===== src/rtl/lau_pkg.sv =====
// Shared lane/arithmetic utilities: encoder architecture selector and
// constant-evaluable integer log2.
package lau_pkg;

    typedef enum logic [1:0] {
        SLOW,
        MEDIUM,
        FAST
    } speed_e;

    // floor(log2(n)) for n >= 1; returns 0 for n <= 1
    function automatic int log2floor(input int n);
        int r;
        r = 0;
        for (int i = 1; i < 31; i++) begin
            if (n >= (1 << i)) r = i;
        end
        return r;
    endfunction

endpackage


===== src/rtl/trailing_one_idx.sv =====
// Index of the lowest set bit of a, plus an all-zero flag. SLOW is a linear
// priority chain; MEDIUM/FAST reduce (valid, idx) pairs through a binary tree.
module trailing_one_idx
    import lau_pkg::*;
#(
    parameter int     width = 8,
    parameter speed_e speed = FAST,
    localparam int    IW    = (width > 1) ? log2floor(width - 1) + 1 : 1
) (
    input  logic [width-1:0] a,
    output logic [IW-1:0]    idx,
    output logic             zero
);

    if (speed == SLOW) begin : g_linear
        always_comb begin
            idx  = '0;
            zero = ~|a;
            for (int i = width - 1; i >= 0; i--) begin
                if (a[i]) idx = IW'(i);
            end
        end
    end else begin : g_tree
        localparam int P = 1 << IW;

        // Heap layout: node 1 is the root, node k has children 2k and 2k+1,
        // leaf i lives at node P+i. Lanes past width are padded with zeros.
        logic [2*P-1:1] vf;
        logic [IW-1:0]  ixf [1:2*P-1];

        always_comb begin
            vf  = '0;
            ixf = '{default: '0};
            for (int i = 0; i < width; i++) begin
                vf[P+i] = a[i];
            end
            for (int l = IW - 1; l >= 0; l--) begin
                for (int n = 0; n < (1 << l); n++) begin
                    // lower half wins; a hit in the upper half sets this level's index bit
                    vf[(1 << l) + n]  = vf[2*((1 << l) + n)] | vf[2*((1 << l) + n) + 1];
                    ixf[(1 << l) + n] = vf[2*((1 << l) + n)]
                                      ? ixf[2*((1 << l) + n)]
                                      : (ixf[2*((1 << l) + n) + 1] | (IW'(1) << (IW - 1 - l)));
                end
            end
            idx  = ixf[1];
            zero = ~vf[1];
        end
    end

endmodule


===== src/rtl/set_bit_enumerator.sv =====
// Streams the index of every set bit of a captured vector, lowest first, one
// per valid/ready beat. An all-zero vector produces a single "none" beat.
//
// state | meaning
// IDLE  | ready for a new vector, no output beat
// EMIT  | presenting the lowest remaining set bit of pending
module set_bit_enumerator
    import lau_pkg::*;
#(
    parameter int     width = 8,
    parameter speed_e speed = FAST,
    localparam int    IW    = (width > 1) ? log2floor(width - 1) + 1 : 1
) (
    input  logic             clk_i,
    input  logic             rst_ni,
    input  logic             in_valid_i,
    output logic             in_ready_o,
    input  logic [width-1:0] A_i,
    output logic             out_valid_o,
    input  logic             out_ready_i,
    output logic [IW-1:0]    idx_o,
    output logic             last_o,
    output logic             none_o,
    output logic [IW:0]      beat_o
);

    localparam int BW = IW + 1;

    typedef enum logic {
        IDLE,
        EMIT
    } state_t;

    state_t           state;
    logic [width-1:0] pending;
    logic [IW:0]      beat;

    logic [IW-1:0]    low_idx;
    logic             low_zero;
    logic [width-1:0] pending_cleared;
    logic             last;

    trailing_one_idx #(
        .width (width),
        .speed (speed)
    ) u_encode (
        .a    (pending),
        .idx  (low_idx),
        .zero (low_zero)
    );

    // pending & (pending-1) drops the lowest set bit; zero result means at most one bit left
    assign pending_cleared = pending & (pending - width'(1));
    assign last            = (pending_cleared == '0);

    always_ff @(posedge clk_i or negedge rst_ni) begin
        if (!rst_ni) begin
            state   <= IDLE;
            pending <= '0;
            beat    <= '0;
        end else begin
            case (state)
                IDLE: begin
                    if (in_valid_i) begin
                        pending <= A_i;
                        beat    <= '0;
                        state   <= EMIT;
                    end
                end
                EMIT: begin
                    if (out_ready_i) begin
                        if (last) begin
                            state <= IDLE;
                        end else begin
                            pending <= pending_cleared;
                            beat    <= beat + BW'(1);
                        end
                    end
                end
                default: state <= IDLE;
            endcase
        end
    end

    // Outputs decode only registered state, so no input-to-output paths exist.
    always_comb begin
        in_ready_o  = (state == IDLE);
        out_valid_o = (state == EMIT);
        idx_o       = '0;
        last_o      = 1'b0;
        none_o      = 1'b0;
        beat_o      = '0;
        if (state == EMIT) begin
            idx_o  = low_zero ? '0 : low_idx;
            last_o = last;
            none_o = low_zero;
            beat_o = beat;
        end
    end

endmodule

===== config.mk =====
export PLATFORM = ihp-sg13g2
export DESIGN_NAME = set_bit_enumerator
export DESIGN_NICKNAME = d
export VERILOG_FILES = /design/src/rtl/lau_pkg.sv /design/src/rtl/trailing_one_idx.sv /design/src/rtl/set_bit_enumerator.sv
export SDC_FILE = /design/constraint.sdc
export NUM_CORES = 1
export LEC_CHECK = 0
export BUFFER_PORTS_ARGS = -buffer_cell sg13g2_buf_2
export CORE_MARGIN = 17
export CORE_UTILIZATION = 35
export CTS_CLUSTER_SIZE = 4
export DETAILED_ROUTE_END_ITERATION = 8
export PLACE_DENSITY_LB_ADDON = 0.08
export SLEW_MARGIN = 20
export SYNTH_ARGS = -nofsm -noshare
export SYNTH_HDL_FRONTEND = slang
export SYNTH_SLANG_ARGS = --single-unit

===== constraint.sdc =====
create_clock -name clk_i -period 1.6 [get_ports clk_i]
set_clock_uncertainty 0.15 [all_clocks]
set_input_delay 0.32 -clock clk_i [delete_from_list [all_inputs] [get_ports clk_i]]
set_output_delay 0.32 -clock clk_i [all_outputs]
set_load 0.02 [all_outputs]

# After elaboration in Yosys (flattened, before gate mapping)
# Index checks and enable logic that the tools add are counted.
[op_classes]
n_addsub = 2
mul = 0
n_div = 0
magnitude_cmp = 0
eq_ne = 3
shift = 0
mux = 24
bitwise = 10
n_reduce_logical = 2
[ops]
columns = ["cell", "n"]
rows = [
  ["8-bit two-way mux", 3],
  ["4-bit two-way mux", 4],
  ["8-bit one-hot mux with 2 select lines", 1],
  ["3-bit two-way mux", 4],
  ["1-bit two-way mux", 9],
  ["8-bit AND", 1],
  ["8-bit logical NOT", 1],
  ["4-bit one-hot mux with 2 select lines", 1],
  ["8-bit by 1-bit subtractor with 8-bit output (second input constant)", 1],
  ["1-bit OR", 7],
  ["2-bit inequality test (second input constant)", 3],
  ["4-bit by 1-bit adder with 4-bit output (second input constant)", 1],
  ["3-bit AND reduction", 1],
  ["2-bit two-way mux", 1],
  ["1-bit inverter", 2],
  ["1-bit one-hot mux with 2 select lines", 1],
]
[word_totals]
regBits = 13
latchBits = 0
mem_bits_rw = 0
rom_bits = 0
input_bits = 12
out_inout_bits = 11
wordCells = 44
n_memories = 0

# Depth between registers and ports, before layout
# Gate-level depths: netlist of the first run.
[depth]
depth_word = 6
depth_mapped = 7
mapped_depth_nobuf = 6

# Modules after synthesis
# A second synthesis of the first run with hierarchy kept.
[hier_totals]
cells_unflattened = 126
area_unflattened_um2 = 1687.2
[by_module_without_submodules]
columns = ["mod", "n_inst", "cells_per_inst", "area_per_inst_um2", "seq_area_each_um2"]
rows = [
  ["set_bit_enumerator", 1, 115, 1574.7, 636.9],
  ["trailing_one_idx", 1, 11, 112.5, 0.0],
]

# Least setup slack after synthesis of the first run
# No wires, ideal clock.
[synth_path]
path_kind = "register -> output"
start = "register state (netlist: out_valid_o)"
end = "output idx_o[0]"
t_arrival_ns = 1.028
path_slack_ns = 0.102
stages_incl_launch_ff = 5
n_path_buf = 2
path_cell_list = "dfrbpq_1 -> buf_1 -> inv_1 -> buf_1 -> nor4_1"
[synth_between]
elab_chain_len = 1
[synth_rtl]
columns = ["element", "line_no", "rtl"]
rows = [
  ["from (decl)", "set_bit_enumerator.sv:34", "state_t state;"],
  ["from (signal assigned)", "set_bit_enumerator.sv:58", "state <= IDLE;"],
  ["from (signal assigned)", "set_bit_enumerator.sv:67", "state <= EMIT;"],
  ["from (signal assigned)", "set_bit_enumerator.sv:73", "state <= IDLE;"],
  ["3-bit two-way mux", "set_bit_enumerator.sv:93", "if (state == EMIT) begin"],
  ["to (decl)", "set_bit_enumerator.sv:21", "output logic [IW-1:0] idx_o,"],
]
# Every way passes these cells.

# Worst setup path after layout of the first run
[layout_path]
start = "register pending[3]"
end = "output last_o"
[layout_between]
elab_chain_len = 4
[layout_rtl]
columns = ["element", "line_no", "rtl"]
rows = [
  ["from (decl)", "set_bit_enumerator.sv:35", "logic [width-1:0] pending;"],
  ["from (signal assigned)", "set_bit_enumerator.sv:65", "pending <= A_i;"],
  ["from (signal assigned)", "set_bit_enumerator.sv:75", "pending <= pending_cleared;"],
  ["8-bit by 1-bit subtractor with 8-bit output", "set_bit_enumerator.sv:53", "assign pending_cleared = pending & (pending - width'(1));"],
  ["8-bit AND (*)", "set_bit_enumerator.sv:53", ""],
  ["8-bit logical NOT (*)", "set_bit_enumerator.sv:54", "assign last = (pending_cleared == '0);"],
  ["1-bit two-way mux (*)", "set_bit_enumerator.sv:93", ""],
  ["to (decl)", "set_bit_enumerator.sv:22", "output logic last_o,"],
]
# Mark *: on every way between the ends. The rest lies on a longest branch, timed or not.

==> run metrics, run 1 <==
largest cells by area after synthesis=dfrbpq_1, nand2_1, o21ai_1; launch point of the worst reg-to-reg path=pending[3]; Initial Util=0.370; Port Buffer Count=22; most common cell in the netlist=dfrbpq_1; Metal3 WL=1620 µm; TritonCTS buffer count=3; largest net degree at the start of global routing=9; Final setup viols=0; max cap viols=0; initial antenna violation count=0; initial DRC count=91; Seq/Total Area, Yosys=0.401; slew of the pin with the lowest slew margin=0.355 ns; Setup crit start=pending[3]; fmax=629 MHz; via count of the first global-routing pass=884; nets=170; CTS clk-pin slew, worst paths=0.08 ns; die height=101 µm; distinct cell type count after synthesis=28; H-tree Lvls=1; CTS tree=done; Final Cycle Share=0.993; post-route antenna net violation count=0; chip width=101 µm; Die Area=10300 µm²; Synth Flop Type=dfrbpq_1; post-cts hold buffer count=0; Hold Path Stages=3; synth cell count leaders=dfrbpq_1, inv_1, nand2_1, nor2_1, o21ai_1; Worst Hold Class=primary input to flop; PnR Total Power=1.88 mW; Layout area overhead=26.6%; Critical Path AT=1.12 ns; root buf cell=buf_2; fin util=0.469; fraction of layout cells with a size suffix above 1=0.274; reg2reg end=pending[5]; synthesized instance count=113; CP startpoint kind=flop; Power Density=936 nW/µm²; status=finished, final reports clean; io pins=23; Setup WS pre-CTS=0.194 ns; biggest area consumer among synthesized cells=dfrbpq_1; Synth Area per Inst=14.0 µm²; # rows=17; ant diodes=0; final worst slack=0.0112 ns; Min Clock Period, post-route=1.59 ns; total track usage=0.0474; YS warnings=1; Slew Limit Fails=0; Avg WL per Cell=23.3 µm; Worst slew margin=0.858; max-fanout violation count=0; CTS Buffer Depth=2; share of the synthesized area in the top cell type=0.401; Mapped Area=1590 µm²; post-DP HPWL=2650 µm; Metal2 WL=1800 µm; WL Metal4=230 µm; Routed WL=3650 µm; fillcell total=279; Worst Hold Launch=A_i[4]; DRC=0; GP Congestion=0.484; drt pass-1 iters=4; Via Count=960; final hold vios=0; RSZ-0062 raised after global routing=yes; WS Path Type=flop to output pin; Synth Register Bits=13; vias per cell=6.11; Pleak=149 nW; first-pass GRT wire length=5490 µm; Critical Path Fanout Max=7; global route overflow=0; Core Region=4290 µm²; Min-Delay Endpoint=pending[4]; CTS Sinks=13; Clock Latency Late Sink=0.18 ns; worst path required time=1.13 ns; Worst R2R Setup Slack=0.02 ns; maximum vdd ir drop=7.80 mV; R2R depth=14; CP Capture Type=output pin; Syn Nets=125; TAP cells=0
==> layer usage <==
layer / share of wire / track usage
Metal2: 0.49 / 0.120
Metal4: 0.063 / 0
Metal3: 0.44 / 0.0760
Metal5: 0 / 0
==> stage by stage <==
step           hold WS, ns  cell area [µm²]  TNS, ns  cells
4_1_cts              0.131             1850        0    143
6_report             0.137             2010        0    157
3_5_place_dp         0.141             1810        0    139
5_1_grt              0.117             2010   -0.173    157
2_1_floorplan        0.115             1590        0    113
3_3_place_gp         0.134             1810        0    139
==> report_power, final <==
part | internal, mW | switching [mW]
registers | 0.659 | 0.118
clock network | 0.0399 | 0.0744
logic | 0.453 | 0.538
total | 1.15 | 0.731
==> sequential cells by signal, summed over array words and instances (netlist names) <==
register / count
beat: 4
out_valid_o: 1
pending: 8
==> layout by cell type, fill, tap and decap left out, types with 6 or more instances in the layout <==
cell       n
buf_2     25
inv_1     13
nand2_1   12
buf_1     21
dfrbpq_2   7
dfrbpq_1   6
o21ai_1    9
a21oi_1    6
nor2_1     9
==> layout make-up <==
type / instances / area [µm²] / area share
clock inverter: 1 / 5.44 / 0.00271
timing repair buffer: 45 / 399 / 0.199
multi-input combinational: 83 / 864 / 0.430
inverter: 12 / 65.3 / 0.0325
clock buffer: 3 / 27.2 / 0.0135
sequential: 13 / 650 / 0.323
==> logic make-up after synthesis <==
logic type	synth area share
and+or+nand+nor	0.302
xor gates and xnor gates	0.00914
buffers and inverters	0.0789
DFF	0.401
muxes	0.0343
AOI/OAI and AO/OA	0.175
==> worst max-delay path, cell delays in order (launching register included) <==
cell and delay (ns):
dfrbpq_2 0.24, or3_1 0.23, nor4_2 0.15, nor3_2 0.10, a21oi_2 0.12, buf_8 0.11
==> how the worst max path moves through the flow <==
stage	depth (start not counted)	slack [ns]	end
final	5	0.01	last_o
after global routing	14	-0.09	pending[5]
after CTS	5	0.02	last_o
after detailed placement	6	0.19	beat[2]
after global placement	6	0.21	beat[2]
after floorplan	4	0.10	idx_o[0]
==> what timing repair did <==
item,4_1_cts,5_1_grt
resized for setup,2,11
pin swaps,0,3
setup buffers,0,14
endpoints found under the setup margin,1,4
cloned,0,0
Power figures use the tool's default switching activity.
==> run 2, diff against run 1 <==
SYNTH_HIERARCHICAL = 1   (was unset)
==> run metrics, run 2 <==
status=finished, final reports clean; via count of the first global-routing pass=1101 (+25%); Final Cycle Share=0.990 (-0.00318); biggest cell delay along the critical path=0.23 ns (about the same); Worst R2R Setup Slack=0.11 ns (+0.09 ns); Setup crit start=pending[4]; CTS Sinks=13 (unchanged); synth cell count leaders=o21ai_1, inv_1, dfrbpq_1, nor2_1, nand2_1; largest net degree at the start of global routing=9 (unchanged); Worst slew margin=0.851 (-0.00741); fin util=0.476 (+0.00700); share of the synthesized area in the top cell type=0.377 (-0.0237); H-tree Lvls=1 (unchanged); RSZ-0062 raised after global routing=yes; Synth Flop Type=dfrbpq_1; Setup WS pre-CTS=0.160 ns (-0.0347 ns); worst path required time=1.13 ns (about the same); WS Path Type=flop to output pin; Post-DP Area=1960 µm² (+8.3%); Die Area=10700 µm² (+4.2%); Worst Path Buf+Inv=1 (unchanged); GP Congestion=0.470 (-2.9%); die height=103 µm (+2.1%); R2R depth=10 (-4); max reg flops=8 (unchanged); largest cells by area after synthesis=dfrbpq_1, o21ai_1, nor2_1; most frequent cells in the layout=buf_2, buf_1, o21ai_1; CTS tree=done; fmax=631 MHz (+0.32%); Initial Util=0.380 (+0.00961); final hold vios=0 (unchanged); maximum vdd ir drop=12.3 mV (+57%); CP cell instances=nor4_2 > and3_1 > o21ai_1 > nor2b_2 > buf_2; Most flops, register=pending; Min Clock Period, post-route=1.58 ns (-0.00509 ns); Metal3 WL=1860 µm (+15%); max layer used=Metal4; Port Buffer Count=22 (unchanged); largest family of logic cells by synthesized area=simple AND/OR/NAND/NOR gates; CTS clk-pin slew, worst paths=0.08 ns (about the same); YS warnings=4 (+3); Worst Hold Class=primary input to flop; TritonCTS buffer count=3 (unchanged); launch point of the worst reg-to-reg path=pending[4]; Metal2 WL=2030 µm (+13%); initial antenna violation count=0 (unchanged); Final setup viols=0 (unchanged); Worst path slowest cell=dfrbpq_2; Routed WL=4010 µm (+9.8%); Pleak=152 nW (+2.1%); final worst slack=0.0163 ns (+0.00509 ns); Final Cell Area=2110 µm² (+5.1%); CP endpoint=last_o; Clock Latency Late Sink=0.18 ns (about the same); synthesized instance count=126 (+12%); reg2reg end=beat[0]; global route overflow=0 (unchanged); root buf cell=buf_2; Setup TNS=0 ns (unchanged); CP startpoint kind=flop; post-DP HPWL=3050 µm (+15%); mux cell area share after synthesis=0.0430 (+0.00873); Via Count=1066 (+11%); Synth Area per Inst=13.4 µm² (-4.7%); max-fanout violation count=0 (unchanged); slew of the pin with the lowest slew margin=0.374 ns (+0.0186 ns); most common cell in the netlist=o21ai_1; post-cts hold buffer count=0 (unchanged); distinct cell type count after synthesis=24 (-14%); XOR/XNOR Fraction of Synth Area=0 (-0.00914); fraction of layout cells with a size suffix above 1=0.220 (-0.0542); drt pass-1 iters=4 (unchanged); nets=186 (+9.4%); Core Region=4440 µm² (+3.6%); Critical Path Stages=5 (unchanged); WL Metal4=120 µm (-48%); max cap viols=0 (unchanged); first-pass GRT wire length=6540 µm (+19%); CTS Buffer Depth=2 (unchanged); total track usage=0.0549 (+0.00746); Critical Path Fanout Max=5 (-2); Synth Register Bits=13 (unchanged); post-route antenna net violation count=0 (unchanged); chip width=103 µm (+2.1%); ant diodes=0 (unchanged); fillcell total=286 (+2.5%); PnR Total Power=2.03 mW (+8.0%); Compound-Gate Fraction of Synth Area=0.213 (+0.0380); Mapped Area=1690 µm² (+6.3%); Power Density=962 nW/µm² (+2.7%); commonest non-fill, non-tap cell in the layout=buf_2; Layout area overhead=25.3%; # rows=17 (unchanged); Critical Path AT=1.11 ns (about the same); Seq/Total Area, Yosys=0.377 (-0.0237); CP Capture Type=output pin; Avg WL per Cell=23.2 µm (-0.33%); DRC=0 (unchanged); TAP cells=0 (unchanged); vias per cell=6.16 (+0.77%); initial DRC count=69 (-24%); Slew Limit Fails=0 (unchanged); biggest area consumer among synthesized cells=dfrbpq_1; io pins=23 (unchanged); Largest delay share family, worst path=simple AND/OR/NAND/NOR gates; Syn Nets=138 (+10%); Simple-Gate Fraction of Synth Area=0.313 (+0.0112)
-- run 2: cell count changes after synthesis, sizes merged, moves of 2 or more --
cell and delta:
or3 -2, or2 -3, nor4 -3, a22oi +2, and2 +5, o21ai +9
nor2 +4, inv +2, buf -3, nand4 +2, nor3 +3, nor2b -2
-- run 2: worst reg2reg max path, stage delays in order, from the launching register on --
cell and delay (ns):
dfrbpq_2 0.23, nor4_2 0.18, buf_1 0.11, buf_1 0.06
buf_1 0.06, buf_1 0.10, nand4_1 0.11, nand4_1 0.09
nand2_2 0.07, buf_8 0.10, mux2_1 0.13
-- run 2: worst min-delay path by stage --
stage               startpoint    endpoint  slack (ns)  depth (start not counted)
floorplan              beat[3]     beat[3]        0.14                          1
global placement       beat[3]     beat[3]        0.15                          1
detailed placement     beat[3]     beat[3]        0.16                          1
CTS                     A_i[7]  pending[7]        0.13                          3
global route            A_i[7]  pending[7]        0.12                          3
finish                  A_i[7]  pending[7]        0.14                          3
-- run 2: layout make-up --
type | count | area [µm²] | area share
clock buffer | 3 | 27.2 | 0.0129
multi-input combinational | 97 | 974 | 0.461
clock inverter | 1 | 5.44 | 0.00258
inverter | 14 | 76.2 | 0.0361
sequential | 13 | 644 | 0.305
timing repair buffer | 45 | 386 | 0.183
-- run 2: timing repair --
action                                  4_1_cts  5_1_grt
endpoints found under the setup margin        1       12
setup buffers                                 6        5
pin swaps                                     3        5
resized for setup                             4        3
-- run 2: kinds of logic after synthesis --
group | Yosys count
simple gates | 57
compound gates | 36
buf+inv | 16
flops | 13
mux | 4
-- run 2: where the power goes --
| part | internal [mW] | switching, mW |
|---|---|---|
| clock | 0.0398 | 0.0720 |
| sequential | 0.639 | 0.122 |
| combinational | 0.534 | 0.625 |
-- run 2: routing by layer --
| metal | track usage | vias to the layer above |
|---|---|---|
| Metal1 | - | 551 |
| Metal2 | 0.136 | 492 |
| Metal5 | 0 | - |
| Metal4 | 0 | 0 |
| Metal3 | 0.0896 | 23 |
-- run 2: stage by stage --
step,cells,hold WS (ns)
final,173,0.137
after global routing,173,0.120
after CTS,168,0.126
after detailed placement,158,0.158
after global placement,158,0.149
after floorplan,126,0.141
